## src/rtl/axi_rd_arbiter.sv

```systemverilog
// axi_rd_arbiter: round-robin sharing of one AXI read port (AR+R) among NUM_REQ requesters,
// one burst in flight, with beat-count checking against ar_len.
module axi_rd_arbiter #(
  parameter int NUM_REQ   = 4,
  parameter int ADDR_BITS = 32,
  parameter int DATA_BITS = 32,
  parameter int LEN_BITS  = 8,
  parameter int SIZE_BITS = 3
) (
  input  logic                           aclk_i,
  input  logic                           areset_i,
  input  logic [NUM_REQ-1:0]             req_valid_i,
  output logic [NUM_REQ-1:0]             req_ready_o,
  input  logic [NUM_REQ*ADDR_BITS-1:0]   req_addr_i,
  input  logic [NUM_REQ*LEN_BITS-1:0]    req_len_i,
  input  logic [NUM_REQ*SIZE_BITS-1:0]   req_size_i,
  input  logic [NUM_REQ*2-1:0]           req_burst_i,
  output logic [NUM_REQ-1:0]             rsp_valid_o,
  input  logic [NUM_REQ-1:0]             rsp_ready_i,
  output logic [DATA_BITS-1:0]           rsp_data_o,
  output logic                           rsp_last_o,
  output logic [1:0]                     rsp_resp_o,
  output logic [ADDR_BITS-1:0]           ar_addr_o,
  output logic [LEN_BITS-1:0]            ar_len_o,
  output logic [SIZE_BITS-1:0]           ar_size_o,
  output logic [1:0]                     ar_burst_o,
  output logic                           ar_valid_o,
  input  logic                           ar_ready_i,
  input  logic [DATA_BITS-1:0]           r_data_i,
  input  logic [1:0]                     r_resp_i,
  input  logic                           r_last_i,
  input  logic                           r_valid_i,
  output logic                           r_ready_o,
  output logic [$clog2(NUM_REQ)-1:0]     grant_id_o,
  output logic                           busy_o,
  output logic                           len_err_o
);
  localparam int IW = $clog2(NUM_REQ);
  typedef enum logic [1:0] {IDLE, ADDR, DATA} state_t;
  state_t                state_q, state_d;
  logic [IW-1:0]         rr_q, rr_d, grant_q, grant_d, win;
  logic                  found;
  logic [LEN_BITS-1:0]   beat_q, beat_d;
  logic [ADDR_BITS-1:0]  ar_addr_q, ar_addr_d;
  logic [LEN_BITS-1:0]   ar_len_q, ar_len_d;
  logic [SIZE_BITS-1:0]  ar_size_q, ar_size_d;
  logic [1:0]            ar_burst_q, ar_burst_d;
  logic                  ar_valid_q, ar_valid_d;
  logic [NUM_REQ-1:0]    req_ready_q, req_ready_d;
  logic                  len_err_q, len_err_d;
  logic                  dat, beat;
  // Scan rr_q+1 .. rr_q (mod NUM_REQ); first requester found wins.
  always_comb begin
    found = 1'b0;
    win   = '0;
    for (int i = 1; i <= NUM_REQ; i++) begin
      if (!found && req_valid_i[(int'(rr_q) + i) % NUM_REQ]) begin
        found = 1'b1;
        win   = IW'((int'(rr_q) + i) % NUM_REQ);
      end
    end
  end
  assign dat         = state_q == DATA;
  assign rsp_valid_o = (dat && r_valid_i) ? NUM_REQ'(1) << grant_q : '0;
  assign r_ready_o   = dat && rsp_ready_i[grant_q];
  assign rsp_data_o  = dat ? r_data_i : '0;
  assign rsp_last_o  = dat && r_last_i;
  assign rsp_resp_o  = dat ? r_resp_i : 2'b00;
  assign beat        = dat && r_valid_i && r_ready_o;
  always_comb begin
    state_d     = state_q;
    rr_d        = rr_q;
    grant_d     = grant_q;
    beat_d      = beat_q;
    ar_addr_d   = ar_addr_q;
    ar_len_d    = ar_len_q;
    ar_size_d   = ar_size_q;
    ar_burst_d  = ar_burst_q;
    ar_valid_d  = ar_valid_q;
    req_ready_d = '0;
    len_err_d   = 1'b0;
    case (state_q)
      IDLE: if (found) begin
        ar_addr_d   = req_addr_i[int'(win)*ADDR_BITS +: ADDR_BITS];
        ar_len_d    = req_len_i[int'(win)*LEN_BITS +: LEN_BITS];
        ar_size_d   = req_size_i[int'(win)*SIZE_BITS +: SIZE_BITS];
        ar_burst_d  = req_burst_i[int'(win)*2 +: 2];
        ar_valid_d  = 1'b1;
        req_ready_d = NUM_REQ'(1) << win;
        grant_d     = win;
        beat_d      = '0;
        state_d     = ADDR;
      end
      ADDR: if (ar_ready_i) begin
        ar_valid_d = 1'b0;
        state_d    = DATA;
      end
      DATA: if (beat) begin
        beat_d    = beat_q + 1'b1;
        len_err_d = r_last_i ? beat_q != ar_len_q : beat_q == ar_len_q;
        state_d   = r_last_i ? IDLE : DATA;
        rr_d      = r_last_i ? grant_q : rr_q;
      end
      default: state_d = IDLE;
    endcase
  end
  always_ff @(posedge aclk_i or posedge areset_i) begin
    if (areset_i) begin
      state_q     <= IDLE;
      rr_q        <= IW'(NUM_REQ - 1);
      grant_q     <= '0;
      beat_q      <= '0;
      ar_addr_q   <= '0;
      ar_len_q    <= '0;
      ar_size_q   <= '0;
      ar_burst_q  <= '0;
      ar_valid_q  <= 1'b0;
      req_ready_q <= '0;
      len_err_q   <= 1'b0;
    end else begin
      state_q     <= state_d;
      rr_q        <= rr_d;
      grant_q     <= grant_d;
      beat_q      <= beat_d;
      ar_addr_q   <= ar_addr_d;
      ar_len_q    <= ar_len_d;
      ar_size_q   <= ar_size_d;
      ar_burst_q  <= ar_burst_d;
      ar_valid_q  <= ar_valid_d;
      req_ready_q <= req_ready_d;
      len_err_q   <= len_err_d;
    end
  end
  assign ar_addr_o   = ar_addr_q;
  assign ar_len_o    = ar_len_q;
  assign ar_size_o   = ar_size_q;
  assign ar_burst_o  = ar_burst_q;
  assign ar_valid_o  = ar_valid_q;
  assign req_ready_o = req_ready_q;
  assign grant_id_o  = grant_q;
  assign busy_o      = state_q != IDLE;
  assign len_err_o   = len_err_q;
endmodule
```

## config.mk

```make
export PLATFORM = asap7
export DESIGN_NAME = axi_rd_arbiter
export DESIGN_NICKNAME = d
export VERILOG_FILES = /design/src/rtl/axi_rd_arbiter.sv
export SDC_FILE = /design/constraint.sdc
export NUM_CORES = 1
export LEC_CHECK = 0
export BUFFER_PORTS_ARGS = -buffer_cell BUFx2_ASAP7_75t_R
export CAP_MARGIN = 10
export CORE_UTILIZATION = 51
export CORNER = BC
export DETAILED_ROUTE_END_ITERATION = 10
export HOLD_SLACK_MARGIN = 5.0
export PLACE_DENSITY = 0.88
export SKIP_CTS_REPAIR_TIMING = 1
export SYNTH_ARGS = -nofsm -noshare
export SYNTH_HDL_FRONTEND = slang
export SYNTH_SLANG_ARGS = --single-unit
```

## constraint.sdc

```tcl
# times in ps, capacitances in fF
create_clock -name aclk_i -period 480 [get_ports aclk_i]
set_input_delay 48 -clock aclk_i [delete_from_list [all_inputs] [get_ports aclk_i]]
set_output_delay 48 -clock aclk_i [all_outputs]
set_load 5 [all_outputs]
```

Word-level counts from Yosys, hierarchy flattened
Cells that the tools add are included.
Word-level totals
  flip-flop bits (word level): 65
  bits of input ports: 227
  logic and storage cells: 103
Cells by class
  $lt $le $gt $ge: 5
  multiplexer cells: 41
  eq/ne operators: 7
  bitwise logic cells: 4
  shift-type cells: 6
  add/sub/neg operators: 5
  $mul: 1
  reduce and logical (&&, ||, !) cells: 23
Operators by type and width (count)
  $shiftx A128 B8 Y32: 1
  $mux W32: 1
  $shiftx A32 B6 Y8: 1
  $mux W1: 18
  $mux W2: 9
  $lt A3 B4 Y1 const B: 4
  $mux W8: 2
  $pmux W8 S2: 1
  $mux W4: 3
  $reduce_and A3 Y1: 4
  $shiftx A12 B5 Y3: 1
  $bmux W1 S2: 5
  $add A8 B1 Y8 const B: 1
  $eq A8 B8 Y1: 1
  $ne A8 B8 Y1: 1
  $reduce_or A2 Y1: 4
  $shiftx A8 B4 Y2: 1
  $shl A1 B2 Y4 const A: 2
  $logic_and A1 B1 Y1: 7
  $pmux W2 S3: 1
  $reduce_bool A2 Y1: 3
  $add A2 B1 Y2 const B: 2
  $add A2 B2 Y2 const B: 2
  $and A1 B1 Y1 const A: 4
  other kinds (10): 13

Logic depth before layout (Yosys ltp)
Gate-level depths: netlist of the first run.
  depth in word-level cells: 19
  gate-level depth with buffers: 7
  depth with buffers taken out: 5

Least setup slack after synthesis of the first run
Ideal clock, no wire load.
  kind: register to register
  start: register rr_q[1]
  end: register ar_addr_q[24], in the netlist ar_addr_o[24]
  stages on the path, launching flop included: 8
  arrival: 190.7 ps
  path buffers: 2
  setup slack: 274.4 ps
  clock period less this slack: 205.6 ps
  cells stage by stage: DFFASRHQNx1 > INVx1 > AND3x1 > BUFx3 > BUFx2 > OA211x2 > AO21x1 > AO221x2
On the way
  longest elaborated chain between the ends: 15
  elaborated cells between the ends (all ways): 32
  classes of those cells: 4 x add/sub; 1 x shift; 20 x mux; 7 x reduce/logical
Ends and longest elaborated chain
  start: declaration: RTL line 41  | logic [IW-1:0] rr_q, rr_d, grant_q, grant_d, win;
  start signal: assignment: RTL line 110  | rr_q <= IW'(NUM_REQ - 1);
  start signal: assignment: RTL line 122  | rr_q <= rr_d;
  $add A2 B1 Y2: RTL line 57, 59
  $bmux W1 S2: RTL line 57  | if (!found && req_valid_i[(int'(rr_q) + i) % NUM_REQ]) begin
  $mux W1 (not written as such) (2 in series): RTL line 57
  $mux W1: RTL line 57
  $logic_not A1 Y1: RTL line 57
  $logic_and A1 B1 Y1: RTL line 57
  $mux W1: RTL line 57
  $logic_not A1 Y1: RTL line 57
  $logic_and A1 B1 Y1: RTL line 57
  $mux W1: RTL line 57
  $logic_not A1 Y1: RTL line 57
  $logic_and A1 B1 Y1: RTL line 57
  $mux W2 / $mux W1 (equally long branches): RTL line 57
  $shiftx A128 B8 Y32 / $reduce_and A2 Y1 (equally long branches)
  end signal: assignment: RTL line 125  | ar_addr_q <= ar_addr_d;
  end: declaration: RTL line 44  | logic [ADDR_BITS-1:0] ar_addr_q, ar_addr_d;
Parallel ways exist; a longest one is shown, timed or not. The select of a mux whose other input is x is not followed.
A chain may end at the register's enable or synchronous reset.

Worst setup path after layout of the first run
  start: register rr_q[1]
  end: register ar_len_q[5], in the netlist ar_len_o[5]
On the way
  longest elaborated chain between the ends: 15
  elaborated cells between the ends (all ways): 32
  classes of those cells: 4 x add/sub; 1 x shift; 20 x mux; 7 x reduce/logical
Ends and longest elaborated chain
  $add A2 B1 Y2: RTL line 57, 59
  $bmux W1 S2: RTL line 57
  $mux W1 (not written as such) (2 in series): RTL line 57
  $mux W1: RTL line 57
  $logic_not A1 Y1: RTL line 57
  $logic_and A1 B1 Y1: RTL line 57
  $mux W1: RTL line 57
  $logic_not A1 Y1: RTL line 57
  $logic_and A1 B1 Y1: RTL line 57
  $mux W1: RTL line 57
  $logic_not A1 Y1: RTL line 57
  $logic_and A1 B1 Y1: RTL line 57
  $mux W2 / $mux W1 (equally long branches): RTL line 57
  $shiftx A32 B6 Y8 / $reduce_and A2 Y1 (equally long branches)
  end signal: assignment: RTL line 126  | ar_len_q <= ar_len_d;
  end: declaration: RTL line 45  | logic [LEN_BITS-1:0] ar_len_q, ar_len_d;
Parallel ways exist; a longest one is shown, timed or not. The select of a mux whose other input is x is not followed.

==> results.tsv, run 1 <==
metric	value	unit
RR Endpoint	ar_len_o[5]$_DFFE_PP0P_	
residual DRC count	0	
compound-cell area share of the yosys netlist	39.3	%
Worst R2R Start	rr_q[1]$_DFFE_PP1P_	
fin. max-slew vios	0	
ANT nets after route	0	
WL final	2340	um
starting density of the core	51.5	%
vias in the first global route	7010	
Detail Placement HPWL	1770	um
Worst Path Max Fanout	47	
final hold vios	0	
largest net degree at the start of global routing	92	
mean post-synth cell area	0.129	um^2
Slew HR	23.4	%
largest family of logic cells by synthesized area	compound AO/OA/AOI/OAI gates	
footprint of the multi-input gates	43.2	um^2
clock transition at the registers of the reported paths	17	ps
Critical Path Stages	5	
chip height	14.2	um
fin crit period	318	ps
post-synth top area cell	DFFASRHQNx1	
Critical Path Source Type	flop	
worst hold stages	3	
Top Usage Layer GRT	M2	
commonest non-fill, non-tap cell in the layout	BUFx2	
CTS tree	built	
max cap viols	0	
# fillers	820	
Hold Crit Class	in -> reg	
Worst Path Required	512	ps
worst-path cell chain	INVx1 > AO21x1 > AOI21x1 > AND3x1 > AO221x2	
Netlist cell types	31	
Synth Register Bits	65	
clock sinks	65	
die area	203	um^2
Max stage delay on crit path	106	ps
CTS Buf Count	9	
critical path type	reg -> reg	
DR iter-0 viols	320	
Max Freq	3140	MHz
Placed Cells	1011	
Area Overhead vs Synth	34.0	%
clk root buf	BUFx4	
yosys warns	1	
Clock Path Buffers	2	
M3 usage	25.7	%
r2r setup slk	162	ps
Slew @ Worst Pin	245	ps
Fin Setup TNS	0	ps
FF-to-FF path depth	5	
first-pass GRT wire length	3500	um
total gr overflow	0	
First-pass DRT Iterations	4	
vias per cell	7.39	
antenna cells	0	
H-tree level count	3	
top cells by area, synth	DFFASRHQNx1 (32%), OA211x2 (15%), AO21x1 (11%)	
critical path data arrival time	351	ps
RSZ-0062 raised after global routing	no	
Ports	321	
worst setup margin	162	ps
Buffers on Ports	320	
layout cell share with drive strength beyond 1	60.3	%
RePlAce Congestion	0.573	
post-route cell area	102	um^2
Worst Skew	2.71	ps
Power Density	16200	mW/mm^2
M4 usage	8.69	%
worst path bufs/invs	1	
adder-cell share of the synthesized area	0	%
Lkg Pwr	53.9	nW
Synth top area share	32.3	%
# rows	45	
Final #Nets	1159	
Setup crit end	ar_len_o[5]$_DFFE_PP0P_	
delay-heaviest family, CP	simple AND/OR/NAND/NOR gates	
Mapped Area	76.4	um^2
Clock Latency Late Sink	46	ps
Placement Cell Area	100	um^2
DIE WIDTH	14.2	um
slowest cell on the critical path	AND3x1	
Max VDD drop	5730	uV
Simple-Gate Fraction of Synth Area	15.4	%
status	finished clean	
Pwr Total	0.00166	W
XOR/XNOR Fraction of Synth Area	1.89	%
CORE AREA	148	um^2
GRT Overall Usage	13.8	%
via count	7591	
Synth Instances	594	
sequential-to-total area share from yosys stat	32.3	%
CP endpoint kind	flop	
final period utilization	66.3	%
post-DR wirelength/cell	2.27	um
most frequent cells in the layout	BUFx2 (320), AO21x1 (96), OA211x2 (95)	
final setup vio count	0	
DP Worst Slack	171	ps
register area	24.6	um^2
GR Util M2	27.7	%
Non-Filler Instances	1027	
Worst setup startpoint	rr_q[1]$_DFFE_PP1P_	
## Yosys cell counts (all sizes together)
cell type,number
OR2,5
OAI21,12
OA22,1
OR5,1
OR4,3
OA21,3
OA211,95
TIEHI,1
OR3,6
AOI21,5
NAND2,8
AND2,54
AO221,45
INV,62
AO21,96
XNOR2,9
AND5,1
DFFASRHQN,65
NAND3,1
AO22,1
BUF,66
OA31,2
AND3,42
AND4,8
AOI211,2
## power by group
part	total (W)	internal, W	leakage, nW	switching [W]
Sequential	0.000363	0.000313	7.28	0.0000498
Clock	0.000173	0.0000945	1.61	0.0000780
Combinational	0.00112	0.000525	45.0	0.000597
Total	0.00166	0.000932	53.9	0.000725
## per-stage QoR
| step | hold WS [ps] | utilization (%) |
|---|---|---|
| after floorplan | 36.9 | - |
| after global placement | 38.0 | 67.5 |
| after detailed placement | 38.6 | 67.7 |
| after CTS | 20.4 | 69.0 |
| after global routing | 18.8 | 69.0 |
| final | 21.2 | 69.0 |
## layer usage
layer | routed length (um) | part of all wire (%) | vias to the layer above
M7 | 0 | 0 | -
M2 | 663 | 28 | 3845
M4 | 482 | 21 | 179
M3 | 1010 | 43 | 769
M6 | 0 | 0 | 0
M5 | 184 | 7.9 | 2
M1 | - | - | 2796
## registers in the layout (all words and copies together), names as in the netlist, 3 cells and up
| name | cells |
|---|---|
| ar_addr_o | 32 |
| req_ready_o | 4 |
| beat_q | 8 |
| ar_len_o | 8 |
| ar_size_o | 3 |
## cells by family after synthesis
logic type,Yosys count
simple gates,129
other cells,1
buf+inv,128
flops,65
xor+xnor,9
compound gates,262
## tightest hold or removal path: cells and delay by family
kind	cells	cell delay, ps
simple gates	1	15
buf+inv	1	11
compound gates	1	7
## worst min path at each step
stage,endpoint,slack [ps],startpoint
floorplan,ar_valid_o$_DFFE_PP0P_,37,ar_valid_o$_DFFE_PP0P_
global placement,ar_valid_o$_DFFE_PP0P_,38,ar_valid_o$_DFFE_PP0P_
detailed placement,ar_valid_o$_DFFE_PP0P_,39,ar_valid_o$_DFFE_PP0P_
CTS,ar_valid_o$_DFFE_PP0P_,20,ar_ready_i
global route,ar_valid_o$_DFFE_PP0P_,19,ar_ready_i
finish,ar_valid_o$_DFFE_PP0P_,21,ar_ready_i
## final cells by class
cell class | instances | area share, %
Sequential cell | 65 | 24.1
Clock buffer | 13 | 1.70
Tap cell | 90 | 2.56
Clock inverter | 3 | 0.228
Multi-Input combinational cell | 400 | 42.2
Tie cell | 65 | 2.78
Inverter | 62 | 2.69
Timing Repair Buffer | 329 | 23.7
Note: power is estimated with default switching activity, not from simulation.
==> run 2, diff against run 1 <==
--- a/config.mk
+++ b/config.mk
@@ -7,11 +7,11 @@
 export LEC_CHECK = 0
 export BUFFER_PORTS_ARGS = -buffer_cell BUFx2_ASAP7_75t_R
 export CAP_MARGIN = 10
-export CORE_UTILIZATION = 51
+export CORE_UTILIZATION = 48
 export CORNER = BC
 export DETAILED_ROUTE_END_ITERATION = 10
 export HOLD_SLACK_MARGIN = 5.0
-export PLACE_DENSITY = 0.88
+export PLACE_DENSITY = 0.84
 export SKIP_CTS_REPAIR_TIMING = 1
 export SYNTH_ARGS = -nofsm -noshare
 export SYNTH_HDL_FRONTEND = slang
==> constraint.sdc (replaced) <==
# times in ps, capacitances in fF
create_clock -name aclk_i -period 310 [get_ports aclk_i]
set_input_delay 31 -clock aclk_i [delete_from_list [all_inputs] [get_ports aclk_i]]
set_output_delay 31 -clock aclk_i [all_outputs]
set_load 5 [all_outputs]
==> run 2 against run 1 <==
Clock power is 48% higher. Largest power group unchanged. Largest cell class unchanged. Final area rose by 0.63%. Final cell count increased by 0.78%. Non-clock buffer count increased by 7. Sequential cell count did not move. Combinational power up 54%. Wire length up 3.4%. Global-route usage decreased by 0.29 points. Sequential share of layout area is 0.15 points lower. First-iteration DRC count increased by 21%.
==> results.tsv, run 2 (same netlist as run 1, synthesis figures left out) <==
metric	value	unit	change
P_sw	0.00112	W	was 0.000725 W
starting density of the core	48.9	%	was 51.5%
CTS tree	built		unchanged
M4 usage	9.07	%	was 8.69%
Slew @ Worst Pin	168	ps	was 245 ps
slowest cell on the critical path	DFFASRHQNx1		was AND3x1
most frequent cells in the layout	BUFx2 (322), AO21x1 (96), OA211x2 (95)		was BUFx2 (320), AO21x1 (96), OA211x2 (95)
Worst Path Required	279	ps	was 512 ps
Max Freq	3830	MHz	
clock share of power	10.0	%	was 10.4%
die area	214	um^2	was 203 um^2
RePlAce Congestion	0.604		was 0.573
Clock Latency Late Sink	48	ps	was 46 ps
critical path data arrival time	230	ps	was 351 ps
total gr overflow	0		unchanged
Fin Setup TNS	0	ps	unchanged
DP Worst Slack	63.9	ps	was 171 ps
DR iter-0 viols	388		was 320
Worst Skew	3.14	ps	was 2.71 ps
post-route cell area	103	um^2	was 102 um^2
status	finished clean		unchanged
GR Util M2	27.7	%	about the same
First-pass DRT Iterations	4		unchanged
commonest non-fill, non-tap cell in the layout	BUFx2		unchanged
CTS Buf Count	9		unchanged
worst path bufs/invs	3		was 1
first-pass GRT wire length	3640	um	was 3500 um
Slew HR	47.4	%	was 23.4%
WL final	2420	um	was 2340 um
residual DRC count	0		unchanged
Detail Placement HPWL	1840	um	was 1770 um
post-DR wirelength/cell	2.33	um	was 2.27 um
Ports	321		unchanged
clock transition at the registers of the reported paths	15	ps	was 17 ps
ANT nets after route	0		unchanged
Hold Crit Class	in -> async		was in -> reg
M3 usage	24.1	%	was 25.7%
clk root buf	BUFx4		unchanged
Area Overhead vs Synth	34.9	%	was 34.0%
DIE WIDTH	14.6	um	was 14.2 um
Max VDD drop	7540	uV	was 5730 uV
Critical Path Source Type	flop		unchanged
cell internal pwr	0.00144	W	was 0.000932 W
GRT Overall Usage	13.5	%	was 13.8%
chip height	14.6	um	was 14.2 um
Clock Path Buffers	2		unchanged
Buffers on Ports	320		unchanged
fin. max-slew vios	0		unchanged
max reg flops	32		unchanged
final period utilization	84.2	%	
final setup vio count	0		unchanged
Worst Path Max Fanout	35		was 47
Final #Nets	1166		was 1159
fin crit period	261	ps	
CORE AREA	156	um^2	was 148 um^2
worst-path cell chain	INVx1 > BUFx3 > AND3x1 > BUFx2		was INVx1 > AO21x1 > AOI21x1 > AND3x1 > AO221x2
Placement Cell Area	101	um^2	was 100 um^2
worst setup margin	49.1	ps	was 162 ps
# rows	46		was 45
delay-heaviest family, CP	buffers and inverters		was simple AND/OR/NAND/NOR gates
switching share of power	43.8	%	was 43.7%
Top Usage Layer GRT	M2		unchanged
RSZ-0062 raised after global routing	no		unchanged
antenna cells	0		unchanged
Lkg Pwr	54.5	nW	was 53.9 nW
r2r setup slk	56	ps	was 162 ps
CP endpoint kind	output port		was flop
Seq pwr share	22.3	%	was 21.9%
critical path type	reg -> out		was reg -> reg
Power Density	24900	mW/mm^2	was 16200 mW/mm^2
clock sinks	65		unchanged
Pwr Total	0.00256	W	was 0.00166 W
via count	7592		was 7591
max cap viols	0		unchanged
H-tree level count	3		unchanged
layout cell share with drive strength beyond 1	60.6	%	was 60.3%
vias in the first global route	7062		was 7010
vias per cell	7.34		was 7.39
final hold vios	0		unchanged
Gate power share	67.7	%	about the same
largest net degree at the start of global routing	71		was 92
post-layout util	65.9	%	was 69.0%
Max stage delay on crit path	66	ps	was 106 ps
## run 2: through the flow
| step | std cells | hold slack (ps) |
|---|---|---|
| 2_1_floorplan | 658 | 36.9 |
| 3_3_place_gp | 1019 | 38.0 |
| 3_5_place_dp | 1019 | 38.6 |
| 4_1_cts | 1034 | 3.15 |
| 5_1_grt | 1035 | 8.07 |
| 6_report | 1035 | 10.5 |
## run 2: worst paths after layout
kind / startpoint / end / cells after the start
max in group asynchronous: areset_i / ar_len_o[4]$_DFFE_PP0P_ / 3
min: areset_i / ar_size_o[0]$_DFFE_PP0P_ / 2
max reg2reg: rr_q[1]$_DFFE_PP1P_ / ar_addr_o[18]$_DFFE_PP0P_ / 6
max: state_q[1]$_DFFE_PP0P_ / rsp_data_o[28] / 4
min in group aclk_i: req_addr_i[62] / ar_addr_o[30]$_DFFE_PP0P_ / 3
min reg2reg: ar_valid_o$_DFFE_PP0P_ / ar_valid_o$_DFFE_PP0P_ / 1
## run 2: power by group through the flow
stage	registers (W)	logic, W	clock network, W
after detailed placement	0.000577	0.00173	0
final	0.000570	0.00173	0.000256
after global placement	0.000575	0.00172	0
after CTS	0.000570	0.00173	0.000257
after floorplan	0.000550	0.00147	0
after global routing	0.000577	0.00180	0.000266
## run 2: layout make-up
| type | count | area, um^2 |
|---|---|---|
| well taps | 92 | 2.68 |
| fillers | 900 | 53.3 |
| inverters | 62 | 2.76 |
| tie cells | 65 | 2.84 |
| multi-input cells | 400 | 43.2 |
| clock buffers | 14 | 1.75 |
| repair buffers | 336 | 25.0 |
| flip-flops and latches | 65 | 24.6 |
| clock inverters | 1 | 0.0875 |
## run 2: metal layers
layer / part of all wire [%] / wire [um] / vias up
M1: - / - / 2809
M2: 30 / 723 / 3838
M3: 42 / 1010 / 782
M4: 21 / 496 / 161
M5: 7.5 / 182 / 2
M6: 0 / 0 / 0
M7: 0 / 0 / -
